<file path="src/rtl/shared_reg_read_arbiter.sv">
// rtl/shared_reg_read_arbiter.sv - round-robin read arbiter for a shared single-port register bank
module shared_reg_read_arbiter #(
  parameter int WIDTH      = 12,
  parameter int ADDR_WIDTH = 8,
  parameter int CORES      = 4
) (
  input  logic                        clk,
  input  logic                        rst,
  input  logic [CORES-1:0]            rdReq,
  input  logic [CORES*ADDR_WIDTH-1:0] rdAddr,
  output logic [CORES-1:0]            rdAck,
  output logic [WIDTH-1:0]            rdData,
  output logic                        memRdEn,
  output logic [ADDR_WIDTH-1:0]       memAddr,
  input  logic [WIDTH-1:0]            memData,
  output logic                        busy
);

  localparam int GW = (CORES > 1) ? $clog2(CORES) : 1;

  typedef enum logic [1:0] {IDLE, READ, WAIT, ACK} state_t;

  state_t                state;
  logic [GW-1:0]         grant;
  logic [GW-1:0]         last_grant;
  logic [GW-1:0]         winner;
  logic                  found;
  logic [ADDR_WIDTH-1:0] addr_arr [CORES];

  for (genvar i = 0; i < CORES; i++) begin : g_addr
    assign addr_arr[i] = rdAddr[i*ADDR_WIDTH +: ADDR_WIDTH];
  end

  // Search starts one past the previous winner, so every waiting core is reached within CORES-1 grants.
  always_comb begin
    winner = '0;
    found  = 1'b0;
    for (int k = 1; k <= CORES; k++) begin
      int idx;
      idx = int'(last_grant) + k;
      if (idx >= CORES) idx = idx - CORES;
      if (!found && rdReq[GW'(idx)]) begin
        winner = GW'(idx);
        found  = 1'b1;
      end
    end
  end

  assign busy = (state != IDLE);

  always_ff @(posedge clk or posedge rst) begin
    if (rst) begin
      state      <= IDLE;
      grant      <= '0;
      last_grant <= GW'(CORES - 1);
      rdAck      <= '0;
      rdData     <= '0;
      memRdEn    <= 1'b0;
      memAddr    <= '0;
    end else begin
      case (state)
        IDLE: begin
          if (|rdReq) begin
            grant   <= winner;
            memAddr <= addr_arr[winner];
            memRdEn <= 1'b1;
            state   <= READ;
          end
        end
        READ: begin
          memRdEn <= 1'b0;
          state   <= WAIT;
        end
        WAIT: begin
          rdData       <= memData;
          rdAck        <= '0;
          rdAck[grant] <= 1'b1;
          last_grant   <= grant;
          state        <= ACK;
        end
        ACK: begin
          rdAck <= '0;
          state <= IDLE;
        end
        default: state <= IDLE;
      endcase
    end
  end

endmodule

</file>
<file path="config.mk">
export PLATFORM = ihp-sg13g2
export DESIGN_NAME = shared_reg_read_arbiter
export DESIGN_NICKNAME = d
export VERILOG_FILES = /design/src/rtl/shared_reg_read_arbiter.sv
export SDC_FILE = /design/constraint.sdc
export NUM_CORES = 1
export LEC_CHECK = 0
export ABC_AREA = 1
export BUFFER_PORTS_ARGS = -buffer_cell sg13g2_buf_4
export CELL_PAD_IN_SITES_DETAIL_PLACEMENT = 0
export CELL_PAD_IN_SITES_GLOBAL_PLACEMENT = 2
export CORE_ASPECT_RATIO = 0.7
export CORE_UTILIZATION = 32
export DETAILED_ROUTE_END_ITERATION = 10
export HOLD_SLACK_MARGIN = 0.15
export PLACE_DENSITY_LB_ADDON = 0.1
export REMOVE_ABC_BUFFERS = 1
export SETUP_SLACK_MARGIN = 0.05
export SLEW_MARGIN = 20
export SYNTH_ARGS = -nofsm -noshare
export SYNTH_HDL_FRONTEND = slang
export SYNTH_SLANG_ARGS = --single-unit
</file>
<file path="constraint.sdc">
create_clock -name clk -period 2.55 [get_ports clk]
set_input_delay 0.255 -clock clk [delete_from_list [all_inputs] [get_ports clk]]
set_output_delay 0.255 -clock clk [all_outputs]
set_load 0.02 [all_outputs]
</file>
==> results of run 1 <==
==> layer usage <==
layer | part of all wire (%) | GRT usage [%] | up-vias
Metal5 | 0.029 | 0 | -
Metal2 | 48 | 11.4 | 699
Metal3 | 51 | 9.99 | 10
Metal1 | - | - | 890
Metal4 | 0.49 | 0 | 2
==> power breakdown <==
part	total [W]	switching, W	internal (W)
sequential	0.00109	0.0000899	0.00101
clock	0.000239	0.000109	0.000130
combinational	0.00125	0.000688	0.000567
==> kinds of logic after synthesis <==
kind of cell / synth area share, %
flip-flops: 47.5
XOR/XNOR: 0.909
buffers and inverters: 9.31
multiplexers: 6.81
AND/OR/NAND/NOR: 30.3
AO/OA/AOI/OAI: 5.11
==> sequential cells by signal (all words and copies together), names as in the netlist <==
name / flops
rdData: 12
memAddr: 8
rdAck: 4
grant: 2
last_grant: 2
state: 2
memRdEn: 1
==> critical path, delay by kind of cell (launching register included) <==
kind | cells | cell delay, ps
compound gates | 1 | 50
buf+inv | 3 | 430
flops | 1 | 240
simple gates | 10 | 740
==> layout by cell type, fill, tap and decap left out, drive strengths merged <==
master,instances
buf,95
a21o,2
nor2b,1
o21ai,11
nor2,9
xnor2,1
nand2b,16
mux2,12
a22oi,1
xor2,1
a21oi,3
inv,35
nor3,1
nor4,1
dfrbpq,31
nand3,24
nand2,66
==> path summary, 6_finish.rpt <==
| kind | from | end |
|---|---|---|
| setup / recovery | last_grant[0] | memAddr[3] |
| hold / removal | memData[5] | rdData[5] |
| setup reg to reg | last_grant[0] | memAddr[3] |
| hold reg to reg | state[0] | state[0] |
| max in group asynchronous | rst | rdData[2] |
| min in group asynchronous | rst | state[0] |
==> cell type report <==
type / count / area [um^2] / area share (%)
clock buffers: 9 / 131 / 2.97
clock inverters: 1 / 5.44 / 0.124
inverters: 34 / 200 / 4.53
multi-input cells: 149 / 1380 / 31.3
flip-flops and latches: 31 / 1520 / 34.5
repair buffers: 86 / 1170 / 26.5
==> metrics by stage <==
stage,area [um^2],utilization (%),hold WS [ps],setup WS (ps)
finish,4400,46.6,228,970
floorplan,3100,-,239,1140
detailed placement,4270,45.1,259,983
global placement,4270,45.1,251,940
CTS,4400,46.6,219,956
global route,4400,46.6,204,770
==> key figures, run 1 <==
Timing
  – Fmax: 633 MHz
  – Worst Tran Pin Value: 236 ps
  – Slew Limit Headroom: 90.6%
  – RSZ-0062 raised after global routing: no
  – Max-fanout violation count: 0
  – Final period util: 62.0%
  – Skew final: 4.12 ps
  – Fin. Hold Viols: 0
  – Setup TNS: 0 ps
  – Final setup viols: 0
  – Post-layout min period: 1580 ps
  – Slew Viols, Final: 0

Yosys
  – Most used DFF post-synth: dfrbpq_1
  – Seq/Total Area, Yosys: 47.5%
  – Synth Instances: 219
  – Synthesis Warnings: 1
  – Most frequent cell after synthesis: nand2_1
  – Syn avg cell area: 14.6 um^2
  – Commonest cells post-synth: nand2_1, inv_1, dfrbpq_1
  – Synth unique cells: 24
  – Post-Syn Area: 0.00320 mm^2
  – Synth area leader: dfrbpq_1
  – Top cells by area, synth: dfrbpq_1, nand2_1, mux2_1
  – Seq cells post-synth: 31
  – Top cell type's share of synthesized area: 47.5%

Critical path
  – Worst Reg2Reg Path Length in Cells: 14
  – Crit path cell chain: buf_1, nand2_1, nand2_2, inv_2, nand2_1, nand2_2, nor2_1, nand2_2, nand2_2, buf_1, nand2_1, o21ai_1, nand2_1, nand3_1
  – Slowest CP cell: dfrbpq_1
  – CP endpoint kind: flip-flop
  – Worst stage delay on the critical path: 240 ps
  – Worst setup SP type: flip-flop
  – CP Max Fanout: 8
  – Crit path arrival time: 1680 ps
  – Critical Path RT: 2650 ps
  – WS Path Type: reg2reg
  – R2r setup slk: 970 ps

CTS
  – TritonCTS clock tree: done
  – Clock transition at path regs: 40 ps
  – CTS Buffer Depth: 2
  – Resized cells post-CTS: 0
  – Total CTS buffers: 9
  – Cts hold-fix bufs: 0
  – Clk root buf: buf_4
  – Worst skew pair latency: 220 ps
  – Clk sinks: 31
  – Setup Buffers After CTS: 0
  – # H-tree levels: 3

Placement
  – GPL Wtd Cong: 0.501
  – Placed wire-length estimate: 5.80 mm
  – Placed insts: 300
  – IO buf count: 75

Global route
  – First-pass GRT wire length: 10.9 mm
  – Antenna violations before repair: 0
  – GRT overflow: 0
  – Global Route Usage Sum: 5.33%
  – Vias in the first global route: 1812
  – Largest net degree at the start of global routing: 9

Layout
  – P&R area growth vs syn: 37.8%
  – Fillers: 571
  – Finished Layout Cells: 310
  – # diodes: 0
  – Share of cells above drive strength 1: 30.6%
  – Nets: 361

Floorplanning
  – Core ar.: 0.00945 mm^2
  – Initial Util: 33.8%
  – Die X: 154 um
  – Die Height: 119 um
  – Tapcell count: 0
  – IO Pins: 76
  – Die Footprint: 0.0183 mm^2
  – Row count: 21

Power
  – Final total power: 0.00259 W
  – Power Density: 588 mW/mm^2
  – Pleak: 347 nW
  – Worst IR Drop VDD: 24.2 mV

Hold path
  – Hold Path Stages: 2
  – Worst Hold Class: in2reg

Route
  – Metal2 WL: 3.36 mm
  – DR WL Metal4: 34 um
  – Wire per inst: 22.4 um
  – Routed vias: 1601
  – WL Metal3: 3.56 mm
  – Total Wirelength: 6.96 mm
  – DRT Pass-1 Iters: 4
  – Drt drc: 0
  – Post-DRT Antenna Nets: 0
  – DR vias/cell: 5.16
  – Initial DRC Count: 56

Status
  – Status: completed

Flow run
  – Max-cap viol count: 0
No activity file was read; power rests on OpenSTA's default activity.
==> inputs of run 2 (changes only) <==
- CORE_UTILIZATION: 32 -> 30
- clock period: 2.55 -> 1.55 ns (I/O delays scaled with it)
==> run 2 against run 1 <==
Register-to-register slack lost 760 ps. Power grew 70%. Count of clock-buffer cells in the layout did not move. Highest routed layer is now Metal4.
==> key figures, run 2 (synthesized netlist as in run 1, its figures left out) <==
Timing
  – Worst Tran Pin Value: 355 ps (was 236 ps)
  – Hold WS: 192 ps (was 228 ps)
  – Setup TNS: 0 ps (unchanged)
  – Slew Viols, Final: 0 (unchanged)
  – Final period util: 86.5% (was 62.0%)
  – Post-layout min period: 1340 ps (was 1580 ps)
  – Fin. Hold Viols: 0 (unchanged)
  – Final setup viols: 0 (unchanged)
  – Max-fanout violation count: 0 (unchanged)
  – RSZ-0062 raised after global routing: no (unchanged)
  – Skew final: 3.43 ps (was 4.12 ps)
  – Slew Limit Headroom: 85.8% (was 90.6%)
  – Fmax: 746 MHz (was 633 MHz)

Global route
  – First-pass GRT wire length: 11.9 mm (was 10.9 mm)
  – GRT overflow: 0 (unchanged)
  – Largest net degree at the start of global routing: 9 (unchanged)
  – Vias in the first global route: 1987 (was 1812)
  – Antenna violations before repair: 0 (unchanged)
  – Global Route Usage Sum: 5.63% (was 5.33%)

Layout
  – Commonest non-fill, non-tap cell in the layout: buf_4 (unchanged)
  – Final Util: 45.7% (was 46.6%)
  – # diodes: 0 (unchanged)
  – Most frequent cells in the layout: buf_4, nand2_1, inv_1 (unchanged)
  – P&R area growth vs syn: 46.2% (was 37.8%)
  – Nets: 380 (was 361)
  – Most flops, register: rdData (unchanged)
  – Finished Layout Cells: 329 (was 310)
  – Share of cells above drive strength 1: 31.0% (was 30.6%)
  – Biggest regs: rdData (12), memAddr (8), rdAck (4) (unchanged)
  – Max reg flops: 12 (unchanged)

Critical path
  – WS Path Type: reg2reg (unchanged)
  – RR Endpoint: memAddr[6] (was memAddr[3])
  – Worst setup SP type: flip-flop (unchanged)
  – Reg2Reg Launch Point: last_grant[0] (unchanged)
  – R2r setup slk: 210 ps (was 970 ps)
  – Crit path arrival time: 1450 ps (was 1680 ps)
  – Crit. Startpoint: last_grant[0] (unchanged)
  – Worst Reg2Reg Path Length in Cells: 15 (was 14)
  – CP endpoint kind: flip-flop (unchanged)
  – CP Max Fanout: 8 (unchanged)
  – Critical Path RT: 1660 ps (was 2650 ps)

Placement
  – Placed insts: 307 (was 300)
  – GPL Wtd Cong: 0.541 (was 0.501)
  – Placed wire-length estimate: 6.13 mm (was 5.80 mm)
  – IO buf count: 75 (unchanged)

Route
  – Post-DRT Antenna Nets: 0 (unchanged)
  – DR top layer: Metal4 (was Metal5)
  – Initial DRC Count: 46 (was 56)
  – Metal2 WL: 3.51 mm (was 3.36 mm)
  – Routed vias: 1677 (was 1601)
  – Wire per inst: 22.6 um (was 22.4 um)
  – DR vias/cell: 5.10 (was 5.16)
  – WL Metal3: 3.89 mm (was 3.56 mm)
  – Drt drc: 0 (unchanged)
  – DR WL Metal4: 19 um (was 34 um)
  – DRT Pass-1 Iters: 4 (unchanged)
  – Total Wirelength: 7.43 mm (was 6.96 mm)

Hold path
  – Hold path start: rdReq[0] (was memData[5])
  – Worst Hold Class: in2reg (unchanged)
  – Hold Path Stages: 3 (was 2)
  – Hold Crit Endpoint: state[0] (was rdData[5])

Power
  – Power Density: 942 mW/mm^2 (was 588 mW/mm^2)
  – Pleak: 380 nW (was 347 nW)
  – Worst IR Drop VDD: 10.3 mV (was 24.2 mV)

CTS
  – Setup Buffers After CTS: 0 (unchanged)
  – Total CTS buffers: 9 (unchanged)
  – Clk root buf: buf_4 (unchanged)
  – CTS Buffer Depth: 2 (unchanged)
  – Worst skew pair latency: 220 ps (about the same)
  – Clock transition at path regs: 40 ps (about the same)
  – # H-tree levels: 3 (unchanged)
  – Clk sinks: 31 (unchanged)
  – TritonCTS clock tree: done (unchanged)

Floorplanning
  – Row count: 22 (was 21)
  – Die Height: 121 um (was 119 um)
  – Tapcell count: 0 (unchanged)
  – Die X: 158 um (was 154 um)
  – IO Pins: 76 (unchanged)
  – Initial Util: 31.3% (was 33.8%)
  – Core ar.: 0.0102 mm^2 (was 0.00945 mm^2)
  – Die Footprint: 0.0192 mm^2 (was 0.0183 mm^2)

Flow run
  – Max-cap viol count: 0 (unchanged)

Status
  – Status: completed (unchanged)
## run 2: where the power goes
part	internal, W	switching [W]
registers	0.00165	0.000142
clock network	0.000214	0.000187
logic	0.00101	0.00120
total	0.00287	0.00153
## run 2: worst max path at each step
stage	endpoint	slack, ps
after floorplan	memAddr[0]	140
after global placement	memAddr[0]	140
after detailed placement	memAddr[7]	150
after CTS	memAddr[7]	140
after global routing	memAddr[1]	50
final	memAddr[6]	210
## run 2: final cells by class
class	count	area (um^2)
inverter	34	201
sequential	31	1520
clock buffer	9	131
timing repair buffer	105	1430
clock inverter	1	5.44
multi-input combinational	149	1390
fill	639	5550
## run 2: routing by layer
metal | global-route usage, % | up-vias
Metal1 | - | 931
Metal2 | 11.7 | 742
Metal3 | 10.8 | 4
Metal4 | 0 | 0
Metal5 | 0 | -
## run 2: worst max-delay path: stages (launching register included)
cell	delay, ps
dfrbpq_1	190
buf_4	130
inv_8	40
nand2_1	30
nand2_1	70
nand2_1	70
inv_1	40
nor2_2	60
nand2_1	70
nand2_2	40
buf_1	130
nand3_1	130
nand3_1	70
nand2_1	60
nand2_1	50
nand2_1	40
## run 2: stage by stage
step | total power [W] | setup WS [ps] | cell area (um^2)
after global placement | 0.00402 | 141 | 4320
after CTS | 0.00442 | 137 | 4650
after floorplan | 0.00310 | 145 | 3100
after global routing | 0.00478 | 54.8 | 4670
final | 0.00440 | 209 | 4670
after detailed placement | 0.00399 | 146 | 4320
## run 2: what timing repair did
item | 4_1_cts | 5_1_grt
endpoints found under the setup margin | 0 | 9
hold endpoints to repair | 12 | 0
resized for setup | 0 | 6
hold buffers | 12 | 0
==> inputs of run 3 (changes only) <==
- ABC_AREA: 1 -> unset
- CAP_MARGIN: unset -> 20
- CORE_UTILIZATION: 30 -> 32
==> run 3 against run 2 <==
Core utilization rose by 1.8 points. Sequential power barely moved. Sequential share of layout area fell by 1.1 points. Global-route usage rose by 0.33 points. Worst setup slack improved by 5.2 ps. First-iteration DRC count fell by 4.3%. Wire length rose by 11%. Clock power fell by 1%. Register-to-register slack barely moved. Critical path type unchanged. Critical endpoint is now memAddr[7]. Largest cell class is now multi-input combinational cells.
==> key figures, run 3 <==
Placement
  – Placed insts: 289 (was 307)
  – Placed wire-length estimate: 6.74 mm (was 6.13 mm)
  – GPL Wtd Cong: 0.514 (was 0.541)
  – IO buf count: 75 (unchanged)

Power
  – Power share of the clock group: 10.3% (was 9.1%)
  – Sw Share: 30.3% (was 34.7%)
  – Internal: 0.00266 W (was 0.00287 W)
  – Reg power frac: 46.9% (was 40.8%)
  – Combinational share of power: 42.8% (was 50.1%)
  – Power Density: 791 mW/mm^2 (was 942 mW/mm^2)
  – Worst IR Drop VDD: 8.53 mV (was 10.3 mV)
  – NetSw: 0.00116 W (was 0.00153 W)
  – Pleak: 366 nW (was 380 nW)

Timing
  – Fmax: 749 MHz (was 746 MHz)
  – Setup TNS: 0 ps (unchanged)
  – Slew Limit Headroom: 83.8% (was 85.8%)
  – RSZ-0062 raised after global routing: no (unchanged)
  – Slew Viols, Final: 0 (unchanged)
  – Post-layout min period: 1340 ps (about the same)
  – Fin. Hold Viols: 0 (unchanged)
  – Max-fanout violation count: 0 (unchanged)
  – Worst Tran Pin Value: 406 ps (was 355 ps)
  – Hold WS: 169 ps (was 192 ps)
  – Final period util: 86.2% (was 86.5%)
  – Final setup viols: 0 (unchanged)
  – Skew final: 2.34 ps (was 3.43 ps)

Floorplanning
  – Die Footprint: 0.0191 mm^2 (was 0.0192 mm^2)
  – Core ar.: 0.0102 mm^2 (about the same)
  – Initial Util: 33.3% (was 31.3%)
  – Die Height: 121 um (about the same)
  – Die X: 158 um (about the same)
  – Row count: 22 (unchanged)
  – Tapcell count: 0 (unchanged)
  – IO Pins: 76 (unchanged)

Global route
  – First-pass GRT wire length: 12.7 mm (was 11.9 mm)
  – Largest net degree at the start of global routing: 9 (unchanged)
  – GRT overflow: 0 (unchanged)
  – Antenna violations before repair: 0 (unchanged)
  – Vias in the first global route: 2009 (was 1987)
  – Global Route Usage Sum: 5.96% (was 5.63%)

Critical path
  – WS Path Type: reg2reg (unchanged)
  – Crit. Startpoint: last_grant[1] (was last_grant[0])
  – RR Endpoint: memAddr[7] (was memAddr[6])
  – R2r setup slk: 210 ps (about the same)
  – Crit path cell chain: nand2b_1, a21o_1, a221oi_1, buf_1, or3_1, nand4_1 (was buf_4, inv_8, nand2_1, nand2_1, nand2_1, inv_1, nor2_2, nand2_1, nand2_2, buf_1, nand3_1, nand3_1, nand2_1, nand2_1, nand2_1)
  – CP bufs+invs: 1 (was 4)
  – CP endpoint kind: flip-flop (unchanged)
  – Worst Reg2Reg Path Length in Cells: 6 (was 15)
  – Critical Path RT: 1640 ps (was 1660 ps)
  – Worst setup SP type: flip-flop (unchanged)
  – Crit path arrival time: 1420 ps (was 1450 ps)
  – Reg2Reg Launch Point: last_grant[1] (was last_grant[0])
  – Delay-heaviest family, CP: compound AO/OA/AOI/OAI gates (was simple AND/OR/NAND/NOR gates)
  – Slowest CP cell: a221oi_1 (was dfrbpq_1)
  – CP Max Fanout: 8 (unchanged)
  – Worst stage delay on the critical path: 290 ps (was 190 ps)

CTS
  – Cts hold-fix bufs: 13 (was 12)
  – TritonCTS clock tree: done (unchanged)
  – # H-tree levels: 3 (unchanged)
  – Total CTS buffers: 9 (unchanged)
  – Clk root buf: buf_4 (unchanged)
  – CTS Buffer Depth: 2 (unchanged)
  – Resized cells post-CTS: 0 (unchanged)
  – Worst skew pair latency: 220 ps (about the same)
  – Setup Buffers After CTS: 0 (unchanged)
  – Clock transition at path regs: 40 ps (about the same)
  – Clk sinks: 31 (unchanged)

Flow run
  – Max-cap viol count: 0 (unchanged)

Layout
  – P&R area growth vs syn: 42.7% (was 46.2%)
  – # diodes: 0 (unchanged)
  – Biggest regs: rdData (12), memAddr (8), rdAck (4) (unchanged)
  – Max reg flops: 12 (unchanged)
  – Nets: 363 (was 380)
  – Share of cells above drive strength 1: 28.2% (was 31.0%)
  – Commonest non-fill, non-tap cell in the layout: buf_4 (unchanged)
  – Final Util: 47.5% (was 45.7%)
  – Most frequent cells in the layout: buf_4, dfrbpq_1, nand2_1 (was buf_4, nand2_1, inv_1)
  – Finished Layout Cells: 312 (was 329)
  – Most flops, register: rdData (unchanged)

Route
  – Drt drc: 0 (unchanged)
  – Wire per inst: 26.4 um (was 22.6 um)
  – DR vias/cell: 5.67 (was 5.10)
  – Total Wirelength: 8.23 mm (was 7.43 mm)
  – DRT Pass-1 Iters: 4 (unchanged)
  – Routed vias: 1768 (was 1677)
  – Initial DRC Count: 44 (was 46)
  – Post-DRT Antenna Nets: 0 (unchanged)

Status
  – Status: completed (unchanged)

Hold path
  – Hold path start: rdAddr[18] (was rdReq[0])
  – Worst Hold Class: in2reg (unchanged)
  – Hold Crit Endpoint: memAddr[2] (was state[0])
  – Hold Path Stages: 3 (unchanged)

Yosys
  – Most frequent cell after synthesis: dfrbpq_1 (was nand2_1)
  – Syn avg cell area: 16.5 um^2 (was 14.6 um^2)
  – Top cells by area, synth: dfrbpq_1, a221oi_1, mux2_1 (was dfrbpq_1, nand2_1, mux2_1)
  – Synth Instances: 205 (was 219)
  – Post-Syn Area: 0.00339 mm^2 (was 0.00320 mm^2)
  – Synth unique cells: 25 (was 24)
  – Commonest cells post-synth: dfrbpq_1, nand2_1, a221oi_1 (was nand2_1, inv_1, dfrbpq_1)
  – Seq cells post-synth: 31 (unchanged)
  – Seq/Total Area, Yosys: 44.8% (was 47.5%)
  – Synth area leader: dfrbpq_1 (unchanged)
  – Most used DFF post-synth: dfrbpq_1 (unchanged)
  – Synthesis Warnings: 1 (unchanged)
  – Top cell type's share of synthesized area: 44.8% (was 47.5%)
==> run 3: worst max path at each step <==
| stage | end | slack [ps] | depth (start not counted) |
|---|---|---|---|
| after floorplan | memAddr[1] | 20 | 4 |
| after global placement | memAddr[4] | 230 | 6 |
| after detailed placement | memAddr[3] | 210 | 6 |
| after CTS | memAddr[7] | 210 | 6 |
| after global routing | memAddr[7] | 70 | 6 |
| final | memAddr[7] | 210 | 6 |
==> run 3: per-stage QoR <==
stage | power [W] | setup slack (ps) | area [um^2]
global route | 0.00407 | 71.7 | 4840
finish | 0.00383 | 214 | 4840
detailed placement | 0.00344 | 209 | 4490
floorplan | 0.00266 | 21.7 | 3220
CTS | 0.00387 | 212 | 4840
global placement | 0.00345 | 233 | 4490
==> run 3: tightest hold or removal path, cell delays in order <==
cell	delay, ps
buf_4	60
nand4_1	40
nand4_1	90
==> run 3: logic make-up (layout without fill, tap and decap cells) <==
family,after synthesis,after routing,share of synthesized area [%]
muxes,13,13,6.96
buffers and inverters,29,136,7.17
and+or+nand+nor,86,86,24.9
DFF,31,31,44.8
AOI/OAI and AO/OA,46,46,16.1
==> run 3: metal layers <==
layer   track usage (%)  routed length [um]
Metal2             12.8                4140
Metal5                0                   0
Metal4                0                  30
Metal3             11.2                4050
==> run 3: layout make-up <==
class	count	area, um^2
sequential	31	1520
fill	617	5340
multi-input combinational	145	1630
inverter	13	70.8
clock inverter	1	5.44
clock buffer	9	131
timing repair buffer	113	1480
==> run 3: power by group through the flow <==
stage | logic [W] | registers (W) | clock network [W]
floorplan | 0.000710 | 0.00195 | 0
detailed placement | 0.00164 | 0.00181 | 0
CTS | 0.00166 | 0.00180 | 0.000409
global route | 0.00180 | 0.00183 | 0.000440
finish | 0.00164 | 0.00179 | 0.000395
global placement | 0.00164 | 0.00181 | 0
